**config.mk**
```make
export PLATFORM = asap7
export DESIGN_NAME = rtc_alarm_sched
export DESIGN_NICKNAME = d
export VERILOG_FILES = /design/src/rtl/rtc_pkg.sv /design/src/rtl/rtc_alarm_cmp.sv /design/src/rtl/rtc_alarm_sched.sv
export SDC_FILE = /design/constraint.sdc
export NUM_CORES = 1
export LEC_CHECK = 0
export BUFFER_PORTS_ARGS = -buffer_cell BUFx2_ASAP7_75t_R
export CORE_ASPECT_RATIO = 2
export CORE_MARGIN = 1
export CORE_UTILIZATION = 55
export CORNER = WC
export CTS_BUF_LIST = BUFx16f_ASAP7_75t_R
export DETAILED_ROUTE_END_ITERATION = 7
export HOLD_SLACK_MARGIN = 5.0
export MAX_ROUTING_LAYER = M5
export PLACE_DENSITY = 0.76
export RECOVER_POWER = 25
export SLEW_MARGIN = 15
export SYNTH_ARGS = -nofsm -noshare
export SYNTH_HDL_FRONTEND = slang
export SYNTH_HIERARCHICAL = 1
export SYNTH_MINIMUM_KEEP_SIZE = 0
export SYNTH_SLANG_ARGS = --single-unit
```
**constraint.sdc**
```tcl
# times in ps, capacitances in fF
create_clock -name rtc_clk -period 1220 [get_ports rtc_clk]
set_clock_uncertainty 20 [all_clocks]
set_input_delay 122 -clock rtc_clk [delete_from_list [all_inputs] [get_ports rtc_clk]]
set_output_delay 122 -clock rtc_clk [all_outputs]
set_load 3 [all_outputs]
```
**src/rtl/rtc_pkg.sv**
```systemverilog
// Shared definitions for the RTC alarm scheduler: slot count, FSM encoding,
// mode bit positions and the power-on slot contents.
package rtc_pkg;

  localparam int NUM_SLOTS = 4;

  typedef enum logic [0:0] {
    ST_IDLE = 1'b0,
    ST_SCAN = 1'b1
  } state_t;

  // cfg_mode is {oneshot, daily, enable}
  localparam int MODE_EN      = 0;
  localparam int MODE_DAILY   = 1;
  localparam int MODE_ONESHOT = 2;

  localparam logic [31:0] DEFAULT_DATE = 32'h2026_0101;
  localparam logic [31:0] DEFAULT_TIME = 32'h0000_0000;

  typedef struct packed {
    logic [31:0] date;
    logic [31:0] tim;
    logic [2:0]  mode;
  } slot_t;

endpackage

```
**src/rtl/rtc_alarm_cmp.sv**
```systemverilog
// Combinational match of one alarm slot against the snapshotted date/time.
module rtc_alarm_cmp (
  input  logic [31:0] slot_date,
  input  logic [31:0] slot_time,
  input  logic        enable,
  input  logic        daily,
  input  logic [31:0] snap_date,
  input  logic [31:0] snap_time,
  output logic        match
);

  // A daily alarm ignores the date field entirely.
  assign match = enable && (snap_time == slot_time) && (daily || (snap_date == slot_date));

endmodule

```
**src/rtl/rtc_alarm_sched.sv**
```systemverilog
// Alarm scheduler: on each RTC tick, scans all slots one per cycle against a
// snapshot of the current date/time and raises sticky pending flags.
module rtc_alarm_sched
  import rtc_pkg::*;
#(
  parameter int NUM_SLOTS = rtc_pkg::NUM_SLOTS
) (
  input  logic                 rtc_clk,
  input  logic                 resetn,
  input  logic                 tick,
  input  logic [31:0]          cur_date,
  input  logic [31:0]          cur_time,
  input  logic                 cfg_we,
  input  logic [1:0]           cfg_idx,
  input  logic [31:0]          cfg_date,
  input  logic [31:0]          cfg_time,
  input  logic [2:0]           cfg_mode,
  input  logic [NUM_SLOTS-1:0] ack,
  input  logic [NUM_SLOTS-1:0] irq_mask,
  output logic [NUM_SLOTS-1:0] pend,
  output logic                 irq,
  output logic                 busy,
  output logic                 overrun,
  output logic [NUM_SLOTS-1:0] slot_en
);

  state_t      state, state_next;
  logic [1:0]  idx, idx_next;
  logic        snap_load, scan_en, overrun_set;
  logic [31:0] snap_date, snap_time;
  slot_t       slots [NUM_SLOTS];
  logic        match, hit;
  logic [NUM_SLOTS-1:0] set_vec;

  always_ff @(posedge rtc_clk) begin
    if (!resetn) begin
      state <= ST_IDLE;
      idx   <= 2'd0;
    end else begin
      state <= state_next;
      idx   <= idx_next;
    end
  end

  // NOTE: every output of this block gets a default first so no path can infer a latch.
  always_comb begin
    state_next  = state;
    idx_next    = idx;
    snap_load   = 1'b0;
    scan_en     = 1'b0;
    overrun_set = 1'b0;
    case (state)
      ST_IDLE: begin
        if (tick) begin
          snap_load  = 1'b1;
          idx_next   = 2'd0;
          state_next = ST_SCAN;
        end
      end
      ST_SCAN: begin
        scan_en     = 1'b1;
        overrun_set = tick;
        idx_next    = idx + 2'd1;
        if (idx == 2'd3) state_next = ST_IDLE;
      end
      default: state_next = ST_IDLE;
    endcase
  end

  // NOTE: non-blocking assignments keep every register sampling pre-edge values.
  always_ff @(posedge rtc_clk) begin
    if (snap_load) begin
      snap_date <= cur_date;
      snap_time <= cur_time;
    end
  end

  rtc_alarm_cmp u_cmp (
    .slot_date (slots[idx].date),
    .slot_time (slots[idx].tim),
    .enable    (slots[idx].mode[MODE_EN]),
    .daily     (slots[idx].mode[MODE_DAILY]),
    .snap_date (snap_date),
    .snap_time (snap_time),
    .match     (match)
  );

  assign hit = scan_en && match;

  always_comb begin
    set_vec = '0;
    if (hit) set_vec[idx] = 1'b1;
  end

  // NOTE: slot storage is reset because software relies on known defaults after reset.
  always_ff @(posedge rtc_clk) begin
    if (!resetn) begin
      for (int i = 0; i < NUM_SLOTS; i++) begin
        slots[i] <= '{date: DEFAULT_DATE, tim: DEFAULT_TIME, mode: 3'b000};
      end
    end else begin
      if (hit && slots[idx].mode[MODE_ONESHOT]) slots[idx].mode[MODE_EN] <= 1'b0;
      // A same-cycle compare already used the old contents; a config write wins the edge.
      if (cfg_we) slots[cfg_idx] <= '{date: cfg_date, tim: cfg_time, mode: cfg_mode};
    end
  end

  always_ff @(posedge rtc_clk) begin
    if (!resetn) begin
      pend    <= '0;
      irq     <= 1'b0;
      overrun <= 1'b0;
    end else begin
      pend    <= (pend & ~ack) | set_vec;
      irq     <= |(pend & ~irq_mask);
      overrun <= overrun | overrun_set;
    end
  end

  always_comb begin
    for (int i = 0; i < NUM_SLOTS; i++) slot_en[i] = slots[i].mode[MODE_EN];
  end

  assign busy = (state == ST_SCAN);

endmodule
```
==> results of run 1 <==
==> flip-flops by register name, indices dropped and copies added (netlist names), named ones only <==
signal and count:
overrun 1, irq 1, slots 268, busy 1
pend 4, idx 2, snap_time 32, snap_date 32
==> metrics by stage <==
stage / total power [mW] / setup WS (ps)
CTS: 0.551 / 289
finish: 0.551 / 284
floorplan: 0.367 / 478
detailed placement: 0.381 / 291
global route: 0.563 / 265
global placement: 0.380 / 296
==> layer usage <==
metal	vias up	track usage, %
M5	0	3.00
M7	-	-
M2	8729	24.7
M1	6526	-
M4	118	2.32
M3	976	25.8
M6	0	-
==> power by group through the flow <==
stage          Sequential, mW  Clock, mW  Combinational [mW]
6_report                0.293      0.177              0.0807
5_1_grt                 0.293      0.185              0.0843
4_1_cts                 0.293      0.178              0.0800
3_5_place_dp            0.301          0              0.0795
3_3_place_gp            0.301          0              0.0791
2_1_floorplan           0.299          0              0.0675
==> cell families (layout without fill, tap and decap cells) <==
family,after synthesis,in the layout,synth area share [%]
compound gates,567,567,22.7
simple gates,514,514,19.1
buf+inv,514,569,12.9
flops,343,343,42.1
xor+xnor,47,47,3.18
==> final timing paths <==
kind	start	to	slack [ps]	depth (start not counted)
setup reg to reg	flip-flop	slots[3][0]$_SDFFCE_PN0P_	284	13
setup / recovery	flip-flop	slots[3][0]$_SDFFCE_PN0P_	284	13
hold / removal	cur_time[7]	snap_time[7]$_DFFE_PP_	32	2
hold reg to reg	slots[0][56]$_SDFFCE_PN1P_	slots[0][56]$_SDFFCE_PN1P_	87	2
==> cells in the final DEF (no fill, tap or decap), types with 19 or more instances in the layout <==
cell type / count
AOI21x1: 24
BUFx16f: 19
XOR2x2: 43
DFFHQNx1: 341
OA211x2: 70
BUFx2: 160
INVx1: 359
AND3x1: 271
AO21x1: 438
NOR2x1: 136
NAND2x1: 73
==> layout make-up <==
type,instances,share of cell area (%)
clock inverter,12,0.501
sequential,343,40.0
tap,216,2.52
inverter,360,6.31
clock buffer,19,2.43
multi-input combinational,1128,42.6
timing repair buffer,178,5.65
==> critical path, delay by kind of cell (launching register included) <==
kind | cells | cell delay [ps]
compound gates | 4 | 212
simple gates | 5 | 303
xor+xnor | 1 | 42
buf+inv | 3 | 182
flops | 1 | 159
==> impl_metrics.tcl, run 1 <==
set metrics [dict create \
    clockBufferDepth 3 \
    dp.cells 2221 \
    cts_tree "built" \
    final_area_um2 250 \
    p_comb_share_pct 14.6 \
    ir_drop_mv 1.60 \
    wl_um 5180 \
    synth_nets 2130 \
    placedInstanceArea_um2 242 \
    root_buffer "BUFx16f" \
    drv_cap 0 \
    instances_no_fill 2256 \
    die_w_um 16.7 \
    rsz0062_at_grt "false" \
    cp_slowest_cell "DFFHQNx3" \
    crit_type "flip-flop to flip-flop" \
    gp_congestion 0.651 \
    slew_headroom_pct -107 \
    grt_usage_pct 15.1 \
    regArea_um2 100 \
    p_int_mw 0.408 \
    drtIter0Drc 511 \
    worstPathRequired_ps 1300 \
    violations "max-slew violations" \
    power.share.switching_pct 25.3 \
    ys_top_cells_by_count "438 x AO21x1, 358 x INVx1, 343 x DFFHQNx1, 270 x AND3x1, 136 x NOR2x1" \
    hold_viol_final 0 \
    synth.cell_area_um2 237 \
    post_cts_resized 0 \
    worstMarginPinSlew_ps 662 \
    portBuffers 155 \
    path_common_cell "OR4x1" \
    synth_warnings 33 \
    routed-wl-m4_um 484 \
    drive_gt1_share_pct 17.0 \
    syn_area_per_cell_um2 0.120 \
    gr-total-overflow 0 \
    final_antenna_net_count 0 \
    vias 16300 \
    die_area_um2 524 \
    end_kind "flip-flop" \
    synth-seq-cells 343 \
    syn_inst 1985 \
    synth_area_leaders "DFFHQNx1 42%, AO21x1 16%, AND3x1 9.9%" \
    vias_per_cell 7.25 \
    dp_hpwl_um 3320 \
    insertedDiodeCount 0 \
    synth_seq_area_share_pct 42.1 \
    finalMaxSlewViolations 345 \
    nets 2174 \
    yosysTopAreaCellShare_pct 42.1 \
    p_sw_mw 0.140 \
    cellLeakagePower_nw 3120 \
    wl_m2_um 1790 \
    start_kind "flip-flop" \
    cts.sinks 343 \
    synth_top_area_cell "DFFHQNx1" \
    core_area_um2 427 \
    tns_ps 0 \
    path_clk_slew_ps 26 \
    routed-wl-m3_um 2730 \
    path_max_fanout 46 \
    clockPowerShare_pct 32.2 \
    crit_chain "INVx2, BUFx6f, OA211x2, AO21x1, XOR2x2, OR4x1, OR5x1, OR4x1, AOI211x1, INVx1, OR4x1, OR2x2, OA21x2" \
    synthDistinctLibCells 35 \
    drcViolationCount 0 \
    first_pass_iters 4 \
    status "complete, but fails checks" \
    hold_buffers 0 \
    grt_pass1_vias 15300 \
    hold_path_class "input pin to flip-flop" \
    period_share_pct 76.7 \
    setup_violations 0 \
    yosysMostFrequentCell "AO21x1" \
    htree_levels 1 \
    synthArstFlopShare_pct 0 \
    max_stage_delay_ps 159 \
    clk_latency_ps 103 \
    max_freq_mhz 1070 \
    area_growth_pct 5.46 \
    power_frac_seq_pct 53.2 \
    ys.flop_type "DFFHQNx1" \
    fillers 2294 \
    die_y_um 31.4 \
    utilization_pct 58.7 \
    multi_input_area_um2 107 \
    hold-worst-slack_ps 32.3 \
    arrival_ps 1016 \
    p_per_area_mw_per_mm2 2200 \
    wl_per_cell_um 2.30 \
    grt_first_pass_wirelength_um 7920 \
    top_layer "M5" \
    fin_crit_ps 936 \
    grt_max_degree 118 \
    post_cts.repair.setup_buffers 0 \
    std_cell_rows 108 \
    numCtsBuffers 18 \
    start_util_pct 55.6 \
    io_pins 156 \
]
(Power assumes the default switching activity.)
==> inputs of run 2 (changes only) <==
--- a/config.mk
+++ b/config.mk
@@ -8,13 +8,13 @@
 export BUFFER_PORTS_ARGS = -buffer_cell BUFx2_ASAP7_75t_R
 export CORE_ASPECT_RATIO = 2
 export CORE_MARGIN = 1
-export CORE_UTILIZATION = 55
+export CORE_UTILIZATION = 54
 export CORNER = WC
 export CTS_BUF_LIST = BUFx16f_ASAP7_75t_R
 export DETAILED_ROUTE_END_ITERATION = 7
 export HOLD_SLACK_MARGIN = 5.0
 export MAX_ROUTING_LAYER = M5
-export PLACE_DENSITY = 0.76
+export PLACE_DENSITY = 0.78
 export RECOVER_POWER = 25
 export SLEW_MARGIN = 15
 export SYNTH_ARGS = -nofsm -noshare
==> constraint.sdc (replaced) <==
# times in ps, capacitances in fF
create_clock -name rtc_clk -period 786 [get_ports rtc_clk]
set_clock_uncertainty 20 [all_clocks]
set_input_delay 78.6 -clock rtc_clk [delete_from_list [all_inputs] [get_ports rtc_clk]]
set_output_delay 78.6 -clock rtc_clk [all_outputs]
set_load 3 [all_outputs]
==> run 2 against run 1 <==
Net effect:
- the run still ends with max-slew violations unresolved
- power up 57%
- wire length up 2.5%
- first-iteration DRC count is 4.7% lower
- combinational power up 71%
- setup slack worse by 270 ps
- non-clock buffer count rose by 161
- register-to-register slack got worse by 260 ps
- die area is 1.7% higher
- sequential share of layout area shrank 2.0 points
- via count grew 4.9%
- utilization rose by 1.9 points
- critical endpoint unchanged
==> impl_metrics.tcl, run 2 (synthesized netlist as in run 1, its figures left out) <==
set metrics [dict create \
    status "complete, but fails checks" \
    violations "max-slew violations" \
    gp_congestion 0.606 \
    die_w_um 16.8 \
    cp_top_family "buffers and inverters" \
    worstMarginPinSlew_ps 634 \
    crit_type "input pin to flip-flop" \
    clockBufferDepth 3 \
    arrival_ps 831 \
    end_kind "flip-flop" \
    utilization_pct 60.6 \
    start_kind "input pin" \
    finalMaxSlewViolations 294 \
    min_path_cells 3 \
    p_sw_mw 0.219 \
    multi_input_area_um2 107 \
    std_cell_rows 109 \
    gr-total-overflow 0 \
    insertedDiodeCount 0 \
    drv_cap 0 \
    regArea_um2 100 \
    start_util_pct 54.5 \
    timing.rr.end "slots[2][0]$_SDFFCE_PN0P_" \
    clockPowerShare_pct 31.6 \
    power_frac_seq_pct 52.4 \
    r2r_slack_ps 22 \
    holdPathEnd "slots[0][53]$_SDFFCE_PN1P_" \
    first_pass_iters 4 \
    die_area_um2 533 \
    finalPower_mw 0.864 \
    root_buffer "BUFx16f" \
    period_share_pct 98.4 \
    top_register "slots" \
    path_clk_slew_ps 25 \
    reg_top3 "slots: 268 flops, snap_date: 32 flops, snap_time: 32 flops" \
    placedInstanceArea_um2 245 \
    power.share.switching_pct 25.3 \
    io_pins 156 \
    worstPathRequired_ps 844 \
    place_ws_ps -8.14 \
    final_antenna_net_count 0 \
    max_freq_mhz 1290 \
    reg2reg_depth 15 \
    grt_max_degree 120 \
    cts_tree "built" \
    cellLeakagePower_nw 3380 \
    hold-worst-slack_ps 11.1 \
    drive_gt1_share_pct 23.1 \
    fin_crit_ps 774 \
    dp.cells 2247 \
    hold_path_class "input pin to flip-flop" \
    ir_drop_mv 2.53 \
    crit_chain "BUFx3, BUFx2, AO21x1, OA21x2, OA21x2" \
    drcViolationCount 0 \
    dp_hpwl_um 3440 \
    min_from "cfg_date[18]" \
    portBuffers 155 \
    core_area_um2 435 \
    die_y_um 31.7 \
    path_buf_inv 2 \
    largest_reg_flops 268 \
    final_cell_mix "438 x AO21x1, 359 x INVx1, 341 x DFFHQNx1, 300 x BUFx2, 271 x AND3x1" \
    nets 2335 \
    drtIter0Drc 487 \
    wl_um 5310 \
    grt_first_pass_wirelength_um 8080 \
    slew_headroom_pct -98.2 \
    clk_latency_ps 104 \
    p_per_area_mw_per_mm2 3270 \
    cp_slowest_cell "BUFx2" \
    wl_per_cell_um 2.20 \
    final_common_cell "AO21x1" \
    p_comb_share_pct 16.0 \
    grt_usage_pct 15.1 \
    max_stage_delay_ps 324 \
    grt_pass1_vias 16000 \
    vias_per_cell 7.08 \
    p_int_mw 0.642 \
    vias 17100 \
    numCtsBuffers 18 \
    setup_violations 0 \
    tns_ps 0 \
    path_max_fanout 119 \
    crit_start "resetn" \
    fillers 2227 \
    hold_viol_final 0 \
    area_growth_pct 11.1 \
    instances_no_fill 2420 \
    setup_ws_ps 12.4 \
    final_area_um2 264 \
    cts.sinks 343 \
    htree_levels 1 \
    path_common_cell "OA21x2" \
]
## run 2: cell types whose count changed in the layout (fill, tap and decap cells not counted), sizes merged
cell / change
BUF: +161
CKINVDC: -2
INV: +3
## run 2: worst reg2reg max path, stage by stage, from the launching register on
cell	delay, ps
DFFHQNx3	118
BUFx12f	43
BUFx12f	44
BUFx12f	61
NAND2x1	16
OA211x2	40
AO21x1	35
INVx1	26
AO22x1	44
OR4x1	51
OR4x1	57
AOI211x1	39
BUFx3	42
AND4x1	57
OAI21x1	21
AO32x1	45
## run 2: per-layer routing
layer | global-route usage, % | wire length (um) | vias up
M1 | - | - | 6849
M2 | 24.7 | 1790 | 9098
M3 | 26.8 | 2890 | 1089
M4 | 1.86 | 496 | 109
M5 | 2.21 | 131 | 0
M6 | - | 0 | 0
M7 | - | 0 | -
## run 2: layout make-up
type                    instances  share of cell area, %
multi-input cells            1128                   40.4
flip-flops and latches        343                   37.9
repair buffers                339                   10.6
inverters                     360                   5.98
well taps                     218                   2.41
clock buffers                  19                   2.31
clock inverters                13                  0.315
## run 2: power by group through the flow
stage	combinational (mW)	sequential (mW)	clock, mW
final	0.138	0.453	0.273
after global routing	0.144	0.454	0.285
after CTS	0.135	0.453	0.275
after detailed placement	0.125	0.466	0
after global placement	0.124	0.466	0
after floorplan	0.104	0.464	0
## run 2: worst max-delay path by stage
stage / slack, ps / cells after the start / to
floorplan: 44 / 14 / slots[3][0]$_SDFFCE_PN0P_
finish: 12 / 5 / slots[3][0]$_SDFFCE_PN0P_
global placement: -9 / 13 / slots[3][0]$_SDFFCE_PN0P_
detailed placement: -8 / 13 / slots[2][0]$_SDFFCE_PN0P_
global route: -1 / 13 / slots[2][0]$_SDFFCE_PN0P_
CTS: 11 / 13 / slots[2][0]$_SDFFCE_PN0P_
## run 2: what timing repair did
| item | 4_1_cts | 5_1_grt |
|---|---|---|
| gates cloned | 0 | 5 |
| hold buffers | 132 | 0 |
| endpoints found under the hold margin | 312 | 0 |
| gates resized for setup | 5 | 24 |
| setup buffers | 2 | 0 |
| endpoints found under the setup margin | 3 | 7 |
| pin swaps | 0 | 3 |
==> inputs of run 3 (changes only) <==
--- a/config.mk
+++ b/config.mk
@@ -8,13 +8,13 @@
 export BUFFER_PORTS_ARGS = -buffer_cell BUFx2_ASAP7_75t_R
 export CORE_ASPECT_RATIO = 2
 export CORE_MARGIN = 1
-export CORE_UTILIZATION = 54
+export CORE_UTILIZATION = 55
 export CORNER = WC
 export CTS_BUF_LIST = BUFx16f_ASAP7_75t_R
 export DETAILED_ROUTE_END_ITERATION = 7
 export HOLD_SLACK_MARGIN = 5.0
 export MAX_ROUTING_LAYER = M5
-export PLACE_DENSITY = 0.78
+export PLACE_DENSITY = 0.76
 export RECOVER_POWER = 25
 export SLEW_MARGIN = 15
 export SYNTH_ARGS = -nofsm -noshare
==> constraint.sdc (replaced) <==
# times in ps, capacitances in fF
create_clock -name rtc_clk -period 804 [get_ports rtc_clk]
set_clock_uncertainty 20 [all_clocks]
set_input_delay 80.4 -clock rtc_clk [delete_from_list [all_inputs] [get_ports rtc_clk]]
set_output_delay 80.4 -clock rtc_clk [all_outputs]
set_load 3 [all_outputs]
==> run 3 against run 2 <==
Net effect:
- the run still ends with max-slew violations unresolved
- die area fell by 1.6%
- sequential cell count unchanged
- hold slack gained 1.4 ps
- non-clock buffer count shrank 17
- clock power fell by 1%
- critical path type is now flip-flop to flip-flop
- largest cell class unchanged
- highest routed layer unchanged
==> impl_metrics.tcl, run 3 (synthesized netlist as in run 1, its figures left out) <==
set metrics [dict create \
    vias 17000 \
    worstPathRequired_ps 877 \
    crit_type "flip-flop to flip-flop" \
    gp_congestion 0.638 \
    wl_m2_um 1860 \
    start_util_pct 55.6 \
    drv_cap 0 \
    std_cell_rows 108 \
    clockBufferDepth 3 \
    slew_headroom_pct -59.0 \
    clk_latency_ps 100 \
    hold-worst-slack_ps 12.5 \
    cts_tree "built" \
    routed-wl-m3_um 2860 \
    cp_slowest_cell "DFFHQNx3" \
    drtIter0Drc 453 \
    io_pins 156 \
    cellLeakagePower_nw 3310 \
    die_w_um 16.7 \
    drcViolationCount 0 \
    grt_pass1_vias 16200 \
    setup_ws_ps 8.45 \
    dp.cells 2233 \
    final_antenna_net_count 0 \
    timing.rr.end "slots[2][0]$_SDFFCE_PN0P_" \
    root_buffer "BUFx16f" \
    instances_no_fill 2401 \
    die_y_um 31.4 \
    ir_drop_mv 2.19 \
    area_growth_pct 10.3 \
    place_ws_ps 13.2 \
    worstMarginPinSlew_ps 509 \
    path_max_fanout 18 \
    status "complete, but fails checks" \
    numCtsBuffers 18 \
    arrival_ps 869 \
    hold_viol_final 0 \
    largest_reg_flops 268 \
    fillers 2150 \
    reg2reg_depth 13 \
    top_register "slots" \
    cts.sinks 343 \
    grt_first_pass_wirelength_um 8240 \
    p_per_area_mw_per_mm2 3230 \
    core_area_um2 427 \
    final_common_cell "AO21x1" \
    path_common_cell "OR4x1" \
    finalMaxSlewViolations 402 \
    reg_top3 "slots: 268 flops, snap_date: 32 flops, snap_time: 32 flops" \
    r2r_slack_ps 8 \
    first_pass_iters 6 \
    period_share_pct 98.9 \
    wl_per_cell_um 2.22 \
    vias_per_cell 7.09 \
    violations "max-slew violations" \
    gr-total-overflow 0 \
    start_kind "flip-flop" \
    endpoint "slots[2][0]$_SDFFCE_PN0P_" \
    wl_um 5320 \
    crit_chain "BUFx6f, BUFx4f, OA211x2, AO21x1, XOR2x2, OR4x1, OR5x1, OR4x1, AOI211x1, BUFx2, AND4x1, OAI21x1, AO32x1" \
    grt_usage_pct 15.5 \
    routed-wl-m4_um 458 \
    fin_crit_ps 796 \
    drive_gt1_share_pct 22.5 \
    max_stage_delay_ps 108 \
    htree_levels 1 \
    grt_max_degree 104 \
    die_area_um2 524 \
    max_freq_mhz 1260 \
    finalPower_mw 0.845 \
    end_kind "flip-flop" \
    multi_input_area_um2 107 \
    final_cell_mix "438 x AO21x1, 360 x INVx1, 341 x DFFHQNx1, 296 x BUFx2, 271 x AND3x1" \
    portBuffers 155 \
    regArea_um2 100 \
    setup_violations 0 \
    nets 2318 \
    dp_hpwl_um 3380 \
    hold_path_class "input pin to flip-flop" \
    path_clk_slew_ps 26 \
    insertedDiodeCount 0 \
]
==> run 3: cell types whose count changed in the layout (fill, tap and decap cells not counted), sizes merged <==
cell | previous run | this run
BUF | 358 | 341
CKINVDC | 0 | 1
INV | 373 | 372
==> run 3: cell type report <==
type / instances / share of cell area (%)
Clock buffer: 19 / 2.33
Clock inverter: 13 / 0.423
Inverter: 360 / 6.02
Multi-Input combinational cell: 1128 / 40.8
Sequential cell: 343 / 38.2
Tap cell: 216 / 2.40
Timing Repair Buffer: 322 / 9.86
==> run 3: metal layers <==
layer,vias to the layer above,track usage (%),part of all wire [%]
M7,-,-,0
M6,0,-,0
M5,0,2.38,2.8
M4,119,1.79,8.6
M3,988,27.3,54
M2,9109,25.9,35
M1,6815,-,-
==> run 3: repair_timing <==
action	in CTS	in global routing
hold buffers	132	0
hold endpoints to repair	312	0
resized for setup	0	12
endpoints found under the setup margin	0	6
setup buffers	0	1
==> run 3: stage by stage <==
step / area (um2) / setup TNS (ps) / utilization [%]
floorplan: 237 / 0 / -
global placement: 244 / 0 / 57.2
detailed placement: 244 / 0 / 57.2
CTS: 261 / 0 / 61.1
global route: 262 / -1.80 / 61.4
finish: 262 / 0 / 61.4
==> run 3: worst min-delay path by stage <==
stage	from	to	slack, ps	cells past startpoint
floorplan	cfg_time[7]	slots[0][10]$_SDFFCE_PN0P_	73	1
global placement	slots[0][64]$_SDFFCE_PN1P_	slots[0][64]$_SDFFCE_PN1P_	86	2
detailed placement	slots[3][64]$_SDFFCE_PN1P_	slots[3][64]$_SDFFCE_PN1P_	87	2
CTS	cfg_date[21]	slots[2][56]$_SDFFCE_PN1P_	9	3
global route	cfg_date[0]	slots[0][35]$_SDFFCE_PN1P_	9	3
finish	cfg_date[0]	slots[0][35]$_SDFFCE_PN1P_	12	3
==> run 3: power breakdown <==
part / internal, mW / switching, mW / leakage [nW] / total, mW
Sequential: 0.428 / 0.0136 / 939 / 0.443
Combinational: 0.0668 / 0.0642 / 2230 / 0.133
Clock: 0.132 / 0.137 / 148 / 0.269
==> run 3: worst max-delay path: cells and delay by family, from the launching register on <==
kind                   cells  cell delay (ps)
AND/OR/NAND/NOR            4              256
AO/OA/AOI/OAI              5              209
XOR/XNOR                   1               41
buffers and inverters      3              146
flip-flops                 1              108
